`src/rtl/fetch_stage.sv`:
```
// Instruction-fetch stage: owns the PC, issues imem requests through a req/ready
// handshake, fills the IF/ID register and buffers a returned word across decode stalls.
module fetch_stage #(
  parameter logic [31:0] RESET_PC  = 32'h0000_0000,
  parameter logic [31:0] NOP_INSTR = 32'h0000_0013
) (
  input  logic        clk,
  input  logic        reset,
  input  logic        PCWrite,
  input  logic        IFIDWrite,
  input  logic        branch,
  input  logic [31:0] branchPC,
  input  logic        IF_flush,
  input  logic        imem_ready,
  input  logic [31:0] imem_rdata,
  output logic        imem_req,
  output logic [31:0] imem_addr,
  output logic [31:0] IFID_PC,
  output logic [31:0] IFID_instruction,
  output logic        IFID_valid,
  output logic        fetch_stall
);

  typedef enum logic {FETCH, HOLD} state_e;

  state_e      state_q;
  logic [31:0] pc_q;
  logic [31:0] hbuf_q;
  logic [31:0] ifid_pc_q;
  logic [31:0] ifid_instr_q;
  logic        ifid_valid_q;

  logic        adv;
  logic [31:0] pc_inc;
  logic [31:0] target;

  assign adv    = PCWrite & IFIDWrite;
  assign pc_inc = pc_q + 32'd4;
  assign target = branchPC & ~32'h0000_0003;

  assign imem_req         = (state_q == FETCH);
  assign imem_addr        = pc_q;
  assign fetch_stall      = imem_req & ~imem_ready;
  assign IFID_PC          = ifid_pc_q;
  assign IFID_instruction = ifid_instr_q;
  assign IFID_valid       = ifid_valid_q;

  always_ff @(posedge clk or posedge reset) begin
    if (reset) begin
      state_q      <= FETCH;
      pc_q         <= RESET_PC;
      hbuf_q       <= '0;
      ifid_pc_q    <= '0;
      ifid_instr_q <= NOP_INSTR;
      ifid_valid_q <= 1'b0;
    end else if (branch) begin
      // Redirect kills any buffered word and any response accepted this cycle.
      state_q      <= FETCH;
      pc_q         <= target;
      hbuf_q       <= '0;
      ifid_pc_q    <= '0;
      ifid_instr_q <= NOP_INSTR;
      ifid_valid_q <= 1'b0;
    end else begin
      unique case (state_q)
        FETCH: begin
          if (imem_ready) begin
            if (adv) begin
              ifid_pc_q    <= pc_q;
              ifid_instr_q <= imem_rdata;
              ifid_valid_q <= 1'b1;
              pc_q         <= pc_inc;
            end else begin
              hbuf_q  <= imem_rdata;
              state_q <= HOLD;
            end
          end else if (IFIDWrite) begin
            ifid_pc_q    <= '0;
            ifid_instr_q <= NOP_INSTR;
            ifid_valid_q <= 1'b0;
          end
        end
        HOLD: begin
          if (adv) begin
            ifid_pc_q    <= pc_q;
            ifid_instr_q <= hbuf_q;
            ifid_valid_q <= 1'b1;
            pc_q         <= pc_inc;
            state_q      <= FETCH;
          end
        end
        default: state_q <= FETCH;
      endcase
      // Flush only overrides the IF/ID write; PC, FSM and hbuf advance as usual.
      if (IF_flush) begin
        ifid_pc_q    <= '0;
        ifid_instr_q <= NOP_INSTR;
        ifid_valid_q <= 1'b0;
      end
    end
  end

endmodule

```
`config.mk`:
```
export PLATFORM = ihp-sg13g2
export DESIGN_NAME = fetch_stage
export DESIGN_NICKNAME = d
export VERILOG_FILES = /design/src/rtl/fetch_stage.sv
export SDC_FILE = /design/constraint.sdc
export NUM_CORES = 1
export LEC_CHECK = 0
export BUFFER_PORTS_ARGS = -buffer_cell sg13g2_buf_2
export CORE_ASPECT_RATIO = 1.1
export CORE_MARGIN = 22
export CORE_UTILIZATION = 48
export DETAILED_ROUTE_END_ITERATION = 10
export PLACE_DENSITY = 0.85
export SYNTH_ARGS = -nofsm -noshare
export SYNTH_HDL_FRONTEND = slang
export SYNTH_SLANG_ARGS = --single-unit
export TNS_END_PERCENT = 50
```
`constraint.sdc`:
```
create_clock -name clk -period 2.4 [get_ports clk]
set_input_delay 0 -clock clk [delete_from_list [all_inputs] [get_ports clk]]
set_output_delay 0 -clock clk [all_outputs]
set_load 0.02 [all_outputs]
```
==> results of run 1 <==
==> cells by family (layout without fill, tap and decap cells) <==
group / count (synthesis) / count (layout)
DFF: 128 / 128
and+or+nand+nor: 132 / 132
other: 1 / 2
buffers and inverters: 123 / 435
xor gates and xnor gates: 29 / 29
muxes: 3 / 3
AOI/OAI and AO/OA: 156 / 156
==> metal layers <==
metal | wire length, µm | vias to the layer above
Metal5 | 20 | -
Metal4 | 2020 | 4
Metal3 | 12000 | 315
Metal2 | 14900 | 2814
Metal1 | - | 2718
==> flip-flops by register name (all words and copies together) (netlist names) <==
signal,count
hbuf_q,32
state_q,1
imem_addr,30
IFID_valid,1
IFID_instruction,32
IFID_PC,32
==> power by group through the flow <==
stage / Clock [µW] / Combinational, µW / Sequential, µW
floorplan: 0 / 180 / 3130
global placement: 0 / 359 / 3090
detailed placement: 0 / 371 / 3090
CTS: 2770 / 447 / 3080
global route: 2880 / 498 / 3090
finish: 2770 / 463 / 3080
==> layout make-up <==
type / count / share of cell area
flip-flops and latches: 128 / 0.425
multi-input cells: 320 / 0.229
repair buffers: 313 / 0.217
clock buffers: 49 / 0.102
inverters: 73 / 0.0269
tie cells: 2 / 0.000983
==> worst min-delay path by stage <==
stage / from / endpoint / slack, ns / cells after the start
after global placement: branch / hbuf_q[31] / 0.17 / 2
after detailed placement: branchPC[25] / imem_addr[25] / 0.17 / 3
final: reset / IFID_valid / 0.03 / 2
after global routing: reset / IFID_valid / 0.05 / 2
after CTS: reset / IFID_valid / 0.05 / 2
after floorplan: branchPC[30] / imem_addr[30] / 0.1 / 2
==> through the flow <==
step / instance area (µm²) / instances / total power [µW] / utilization
2_1_floorplan: 10500 / 573 / 3310 / -
5_1_grt: 14800 / 885 / 6470 / 0.694
6_report: 14800 / 885 / 6310 / 0.694
3_3_place_gp: 12100 / 767 / 3450 / 0.571
4_1_cts: 14800 / 885 / 6290 / 0.694
3_5_place_dp: 12100 / 767 / 3470 / 0.571
==> cells in the final DEF (no fill, tap or decap), types with 16 or more instances in the layout <==
master           n
buf_16          16
buf_1           76
inv_1           73
xor2_1          20
a21o_1          33
dlygate4sd3_1   69
buf_2          168
o21ai_1         27
dfrbpq_1       128
nor3_1          36
buf_8           33
nand2_1         42
a22oi_1         91
==> flow_metrics.env, run 1 <==
export IMPL_cts_hold_buf=69
export IMPL_p_int_uw=5190
export IMPL_clock_sinks=128
export IMPL_worstPathCellList="nor2_2 > buf_1 > a21oi_1 > nor2b_1 > buf_2 > buf_1 > buf_1 > nor3_1 > a21o_1"
export IMPL_dieWidth_um=185
export IMPL_fin_crit_ns=1.89
export IMPL_crit_path_start_kind="flop"
export IMPL_grt_antenna_before_repair=0
export IMPL_cp_num_buf_inv=4
export IMPL_synth_area_um2=10500
export IMPL_synthCells=572
export IMPL_core_area_um2=21300
export IMPL_whs_ns=0.0274
export IMPL_regArea_um2=6270
export IMPL_globalplace_congestion=0.586
export IMPL_die_area_um2=36900
export IMPL_drtIter0Drc=375
export IMPL_pwr_share_comb=0.073
export IMPL_h_tree_depth=5
export IMPL_fin_skew_ns=0.0158
export IMPL_dp_hpwl_mm=18.7
export IMPL_p_sw_frac=0.178
export IMPL_worstSetupStartpoint="state_q"
export IMPL_cellPowerDensity_nw_per_um2=427
export IMPL_crit_end="IFID_instruction[27]"
export IMPL_violations="max-fanout violations"
export IMPL_synthSimpleGateAreaFrac=0.114
export IMPL_clock_path_buffers=3
export IMPL_crit_fanout=8
export IMPL_finalHoldViolations=0
export IMPL_top_usage_layer="Metal2"
export IMPL_nFillCells=836
export IMPL_clock_latency_ns=0.37
export IMPL_hold_class="input port to async pin"
export IMPL_nWellTaps=0
export IMPL_yosysMostFrequentCell="dfrbpq_1"
export IMPL_multi_input_area_um2=3380
export IMPL_layout_drive_gt1_share=0.249
export IMPL_crit_cells=9
export IMPL_cp_slowest_cell="nor2b_1"
export IMPL_grt_pass1_wl_mm=42.8
export IMPL_outcome="finished with violations"
export IMPL_critPathMostFrequentCell="buf_1"
export IMPL_synth_xor_area_frac=0.0401
export IMPL_r2r_setup_slack_ns=0.51
export IMPL_drv_cap=0
export IMPL_worst_ep_required_time_ns=2.64
export IMPL_grt_pass1_vias=5641
export IMPL_yosys_area_top_type="dfrbpq_1"
export IMPL_ys_seq_elements=128
export IMPL_end_kind="flop"
export IMPL_finalNetCount=958
export IMPL_io_buffer_count=165
export IMPL_arrival_ns=2.13
export IMPL_slowest_delay_ns=0.38
export IMPL_grt_total_usage=0.104
export IMPL_grtUsagemetal2=0.281
export IMPL_power_switching_uw=1120
export IMPL_area_growth_syn_to_layout_pct=40.6
export IMPL_dp_slack_ns=0.675
export IMPL_routedWlPerCell_um=32.7
export IMPL_fin_tns_setup_ns=0
export IMPL_synth_cell_types=29
export IMPL_layout_setup_ws_ns=0.509
export IMPL_pwr_share_seq=0.488
export IMPL_cts_setup_buffers=0
export IMPL_numCtsBuffers=49
export IMPL_setup_viol=0
export IMPL_post_route_period_util=0.788
export IMPL_drtPass1Iterations=5
export IMPL_start_util=0.494
export IMPL_final_antenna_net_count=0
export IMPL_syn_area_per_cell_um2=18.4
export IMPL_crit_type="flop to flop"
export IMPL_io_pins=170
export IMPL_cts_resized_gates=0
export IMPL_rows=40
export IMPL_synth_compound_area_frac=0.162
export IMPL_metal4_usage=0.00553
export IMPL_via_per_inst=6.61
export IMPL_yosysWarnings=1
export IMPL_drv_slew=0
export IMPL_synth_comb_area_leader="compound AO/OA/AOI/OAI gates"
export IMPL_clkPwrFrac=0.439
export IMPL_vias=5851
export IMPL_drv_fanout=1
export IMPL_worst_slew_pin_slew_ns=0.829
export IMPL_r2r_start="state_q"
export IMPL_rsz0062_at_grt="no"
export IMPL_routed_wl_mm=28.9
export IMPL_grt_overflow=0
export IMPL_synth_common_cells="128 x dfrbpq_1, 91 x a22oi_1, 73 x inv_1"
export IMPL_relSlewSlack=0.669
export IMPL_drc=0
export IMPL_r2r_cells=9
export IMPL_yosysSeqAreaShare=0.597
export IMPL_max_freq_ghz=0.529
export IMPL_power_leakage_uw=0.558
export IMPL_ir_drop_uv=7920
export IMPL_cts_root_buf="buf_8"
export IMPL_muxShareOfSynthArea=0.00518
export IMPL_antenna_cells=0
export IMPL_cts_tree="built"
export IMPL_path_clk_slew_ns=0.03
export IMPL_grt_max_degree=17
export IMPL_critical_path_top_delay_family="buffers and inverters"
export IMPL_synth_top_cells_by_area="dfrbpq_1 60%, a22oi_1 9.4%, a21o_1 4.0%"
export IMPL_metal3_usage=0.147
export IMPL_ys_flop_type="dfrbpq_1"
export IMPL_r2r_end="IFID_instruction[27]"
export IMPL_die_h_um=199
export IMPL_yosys_area_top_type_share=0.597
Note: power is estimated with default switching activity, not from simulation.
==> inputs of run 2 (changes only) <==
--- a/config.mk
+++ b/config.mk
@@ -8,9 +8,9 @@
 export BUFFER_PORTS_ARGS = -buffer_cell sg13g2_buf_2
 export CORE_ASPECT_RATIO = 1.1
 export CORE_MARGIN = 22
-export CORE_UTILIZATION = 48
+export CORE_UTILIZATION = 53
 export DETAILED_ROUTE_END_ITERATION = 10
-export PLACE_DENSITY = 0.85
+export PLACE_DENSITY = 0.89
 export SYNTH_ARGS = -nofsm -noshare
 export SYNTH_HDL_FRONTEND = slang
 export SYNTH_SLANG_ARGS = --single-unit
==> constraint.sdc (replaced) <==
create_clock -name clk -period 1.8 [get_ports clk]
set_input_delay 0 -clock clk [delete_from_list [all_inputs] [get_ports clk]]
set_output_delay 0 -clock clk [all_outputs]
set_load 0.02 [all_outputs]
==> run 2 against run 1 <==
  * The run still ends with max-fanout violations unresolved
  * Cell count rose by 0.68%
  * Sequential cell count unchanged
  * First-iteration DRC count is 48% higher
  * Sequential power increased by 33%
  * Combinational power grew 40%
  * Register-to-register slack got worse by 0.34 ns
  * Global-route usage increased by 1.9 points
  * Sequential share of layout area down 0.39 points
  * Largest power group unchanged
==> flow_metrics.env, run 2 (synthesis results as in run 1) <==
export IMPL_grt_antenna_before_repair=0
export IMPL_io_pins=170
export IMPL_clock_sinks=128
export IMPL_dp_cells=773
export IMPL_drv_fanout=1
export IMPL_cts_root_buf="buf_8"
export IMPL_numCtsBuffers=49
export IMPL_power_switching_uw=1590
export IMPL_grt_max_degree=17
export IMPL_p_int_uw=6930
export IMPL_hold_class="input port to async pin"
export IMPL_finalNetCount=964
export IMPL_crit_type="flop to flop"
export IMPL_clkPwrFrac=0.442
export IMPL_drc=0
export IMPL_whs_ns=0.0202
export IMPL_crit_path_start_kind="flop"
export IMPL_fin_tns_setup_ns=0
export IMPL_max_freq_ghz=0.612
export IMPL_setup_viol=0
export IMPL_fin_crit_ns=1.63
export IMPL_stdcell_area_um2=14900
export IMPL_dp_slack_ns=0.226
export IMPL_worst_slew_pin_slew_ns=0.690
export IMPL_fin_skew_ns=0.00631
export IMPL_vias=6143
export IMPL_clock_latency_ns=0.37
export IMPL_ir_drop_uv=15400
export IMPL_finalHoldViolations=0
export IMPL_rsz0062_at_grt="no"
export IMPL_cellPowerDensity_nw_per_um2=572
export IMPL_grt_overflow=0
export IMPL_drtIter0Drc=556
export IMPL_routedWlPerCell_um=35.7
export IMPL_io_buffer_count=165
export IMPL_relSlewSlack=0.725
export IMPL_pwr_share_seq=0.482
export IMPL_p_sw_frac=0.186
export IMPL_die_area_um2=34200
export IMPL_dr_wl_metal4_mm=2.97
export IMPL_post_route_period_util=0.907
export IMPL_dr_wl_metal3_mm=12.8
export IMPL_final_antenna_net_count=0
export IMPL_antenna_cells=0
export IMPL_drv_slew=0
export IMPL_nFillCells=626
export IMPL_pwr_share_comb=0.076
export IMPL_cts_resized_gates=0
export IMPL_cts_tree="built"
export IMPL_end_kind="flop"
export IMPL_crit_fanout=8
export IMPL_layout_common_cells="173 x buf_2, 128 x dfrbpq_1, 91 x a22oi_1"
export IMPL_drv_cap=0
export IMPL_grt_pass1_wl_mm=46.9
export IMPL_layout_drive_gt1_share=0.259
export IMPL_core_area_um2=19200
export IMPL_drtPass1Iterations=5
export IMPL_routed_wl_mm=31.8
export IMPL_path_clk_slew_ns=0.03
export IMPL_clock_path_buffers=3
export IMPL_violations="max-fanout violations"
export IMPL_grt_pass1_vias=6050
export IMPL_dieWidth_um=178
export IMPL_die_h_um=192
export IMPL_grt_total_usage=0.124
export IMPL_h_tree_depth=5
export IMPL_start_util=0.546
export IMPL_final_cells=891
export IMPL_placed_area_um2=12300
export IMPL_layout_setup_ws_ns=0.167
export IMPL_via_per_inst=6.89
export IMPL_outcome="finished with violations"
export IMPL_mostFrequentLayoutCell="buf_2"
export IMPL_globalplace_congestion=0.594
export IMPL_wl_metal2_mm=16.0
export IMPL_rows=38
export IMPL_arrival_ns=1.88
export IMPL_worst_ep_required_time_ns=2.04
export IMPL_nWellTaps=0
export IMPL_r2r_setup_slack_ns=0.17
export IMPL_power_leakage_uw=0.435
export IMPL_dp_hpwl_mm=19.0
export IMPL_area_growth_syn_to_layout_pct=41.8
run 2: changes by cell type in the layout (fill, tap and decap cells not counted), sizes merged:
cell,previous run,this run
buf,293,299
run 2: area by class of cell:
type / count / area, µm² / area share
clock buffers: 49 / 1500 / 0.101
inverters: 73 / 399 / 0.0268
flip-flops and latches: 128 / 6270 / 0.421
multi-input cells: 320 / 3380 / 0.227
repair buffers: 319 / 3340 / 0.224
tie cells: 2 / 14.5 / 0.000974
run 2: metrics by stage:
stage	power, µW	utilization
6_report	8520	0.775
5_1_grt	8710	0.775
4_1_cts	8430	0.775
3_5_place_dp	4640	0.638
3_3_place_gp	4610	0.638
2_1_floorplan	4400	-
run 2: final timing paths:
| path | start | to | cells past startpoint |
|---|---|---|---|
| min in group clk | imem_ready | IFID_valid | 5 |
| max in group asynchronous | reset | IFID_instruction[22] | 5 |
| hold reg to reg | IFID_PC[1] | IFID_PC[1] | 1 |
| hold / removal | reset | IFID_valid | 3 |
| setup / recovery | state_q | IFID_instruction[15] | 7 |
| setup reg to reg | state_q | IFID_instruction[15] | 7 |
run 2: per-layer routing:
metal / track usage / part of all wire / vias up
Metal3: 0.172 / 0.40 / 463
Metal4: 0.0133 / 0.093 / 7
Metal2: 0.329 / 0.50 / 2938
Metal5: 0 / 0.0015 / -
Metal1: - / - / 2735
run 2: worst max-delay path, stage by stage, from the launching register on:
cell	delay, ns
dfrbpq_1	0.19
buf_1	0.16
nor2_1	0.31
buf_1	0.25
buf_1	0.21
a22oi_1	0.14
nor3_1	0.14
a21o_1	0.11
run 2: power by group through the flow:
stage / clock network (µW) / registers (µW) / logic [µW]
floorplan: 0 / 4160 / 240
global placement: 0 / 4110 / 495
detailed placement: 0 / 4120 / 512
CTS: 3710 / 4100 / 619
global route: 3900 / 4110 / 692
finish: 3760 / 4110 / 650
run 2: what timing repair did:
item / 4_1_cts / 5_1_grt
hold endpoints to repair: 96 / 0
hold buffers: 69 / 0
setup buffers: 0 / 0
==> inputs of run 3 (changes only) <==
--- a/config.mk
+++ b/config.mk
@@ -9,6 +9,7 @@
 export CORE_ASPECT_RATIO = 1.1
 export CORE_MARGIN = 22
 export CORE_UTILIZATION = 53
+export CTS_BUF_LIST = sg13g2_buf_16
 export DETAILED_ROUTE_END_ITERATION = 10
 export PLACE_DENSITY = 0.89
 export SYNTH_ARGS = -nofsm -noshare
==> run 3 against run 2 <==
  * The flow still finishes with violations (max-fanout violations)
  * Non-clock buffer count decreased by 2
  * Clock-buffer cell count unchanged
  * Core utilization increased by 3.6 points
  * First-iteration DRC count increased by 60%
  * Sequential share of layout area decreased by 1.9 points
  * Combinational power increased by 1%
  * Clock skew increased by 0.0047 ns
  * Routed wire length increased by 3.9%
  * Highest routed layer unchanged
==> flow_metrics.env, run 3 (synthesis results as in run 1) <==
export IMPL_outcome="finished with violations"
export IMPL_violations="max-fanout violations"
export IMPL_clock_latency_ns=0.29
export IMPL_dp_cells=773
export IMPL_r2r_setup_slack_ns=0.16
export IMPL_grt_max_degree=17
export IMPL_cellPowerDensity_nw_per_um2=645
export IMPL_max_freq_ghz=0.611
export IMPL_dieWidth_um=178
export IMPL_grt_pass1_wl_mm=48.5
export IMPL_drv_fanout=1
export IMPL_hold_end="state_q"
export IMPL_nWellTaps=0
export IMPL_final_antenna_net_count=0
export IMPL_via_per_inst=7.08
export IMPL_layout_common_cells="173 x buf_2, 128 x dfrbpq_1, 91 x a22oi_1"
export IMPL_crit_type="flop to flop"
export IMPL_crit_path_start_kind="flop"
export IMPL_arrival_ns=1.79
export IMPL_r2r_cells=7
export IMPL_die_h_um=192
export IMPL_start_util=0.546
export IMPL_grt_antenna_before_repair=0
export IMPL_cts_tree="built"
export IMPL_rows=38
export IMPL_core_area_um2=19200
export IMPL_r2r_start="state_q"
export IMPL_min_from="imem_ready"
export IMPL_area_growth_syn_to_layout_pct=48.4
export IMPL_multi_input_area_um2=3380
export IMPL_hold_path_depth=3
export IMPL_routedWlPerCell_um=37.2
export IMPL_cts_root_buf="buf_16"
export IMPL_drv_slew=0
export IMPL_clock_path_buffers=3
export IMPL_grt_pass1_vias=6003
export IMPL_setup_viol=0
export IMPL_layout_drive_gt1_share=0.260
export IMPL_post_route_period_util=0.909
export IMPL_finalNetCount=962
export IMPL_cts_setup_buffers=0
export IMPL_relSlewSlack=0.699
export IMPL_globalplace_congestion=0.594
export IMPL_path_clk_slew_ns=0.02
export IMPL_end_kind="flop"
export IMPL_drtPass1Iterations=5
export IMPL_mostFrequentLayoutCell="buf_2"
export IMPL_worst_slew_pin_slew_ns=0.755
export IMPL_fin_crit_ns=1.64
export IMPL_finalHoldViolations=0
export IMPL_ir_drop_uv=10900
export IMPL_die_area_um2=34200
export IMPL_drc=0
export IMPL_nFillCells=565
export IMPL_io_buffer_count=165
export IMPL_numCtsBuffers=49
export IMPL_grt_overflow=0
export IMPL_fin_skew_ns=0.0111
export IMPL_antenna_cells=0
export IMPL_h_tree_depth=5
export IMPL_crit_fanout=8
export IMPL_routed_wl_mm=33.1
export IMPL_cts_resized_gates=0
export IMPL_rsz0062_at_grt="no"
export IMPL_vias=6294
export IMPL_power_leakage_uw=0.416
export IMPL_grt_total_usage=0.129
export IMPL_io_pins=170
export IMPL_final_cells=889
export IMPL_hold_class="input port to flop"
export IMPL_drtIter0Drc=892
export IMPL_regArea_um2=6270
export IMPL_drv_cap=0
export IMPL_r2r_end="IFID_instruction[24]"
export IMPL_dp_hpwl_mm=19.0
export IMPL_worst_ep_required_time_ns=1.96
export IMPL_clock_sinks=128
export IMPL_fin_tns_setup_ns=0
## run 3: worst max-delay path, stage by stage, from the launching register on
cell and delay (ns):
dfrbpq_1 0.18, buf_1 0.16, nor2_1 0.29, buf_1 0.24, buf_1 0.21, a22oi_1 0.12, nor3_1 0.16, a21o_1 0.13
## run 3: routing by layer
layer,part of all wire,global-route usage,routed length (µm)
Metal2,0.49,0.352,16300
Metal3,0.39,0.171,13000
Metal4,0.11,0.0158,3640
Metal5,0.0037,0,121
## run 3: timing repair
action	4_1_cts	5_1_grt
hold buffers	67	0
endpoints found under the setup margin	0	0
endpoints found under the hold margin	77	0
## run 3: worst max path at each step
stage / endpoint / from / slack, ns / cells after the start
global placement: imem_addr[18] / imem_addr[6] / 0.38 / 6
CTS: imem_addr[18] / imem_addr[6] / 0.23 / 6
finish: IFID_instruction[24] / state_q / 0.16 / 7
floorplan: IFID_PC[0] / reset / 0.47 / 1
global route: IFID_instruction[24] / state_q / 0.04 / 7
detailed placement: imem_addr[18] / imem_addr[4] / 0.23 / 6
## run 3: where the power goes
part	internal [µW]	total (µW)	switching [µW]
Clock	3940	5290	1350
Combinational	285	658	372
Sequential	4020	4110	95.1
## run 3: final cells by class
type                            instances  area share
Sequential cell                       128       0.402
Multi-Input combinational cell        320       0.217
Timing Repair Buffer                  317       0.212
Clock buffer                           49       0.143
Inverter                               73      0.0256
Tie cell                                2    0.000931
## run 3: metrics by stage
step	area [µm²]	hold WS (ns)	total power [µW]	setup WS [ns]	util
floorplan	10500	0.0956	4400	0.471	-
global placement	12300	0.166	4610	0.384	0.638
detailed placement	12300	0.168	4640	0.226	0.638
CTS	15600	0.00848	9970	0.232	0.810
global route	15600	0.0464	10300	0.0381	0.810
finish	15600	0.0375	10100	0.163	0.810
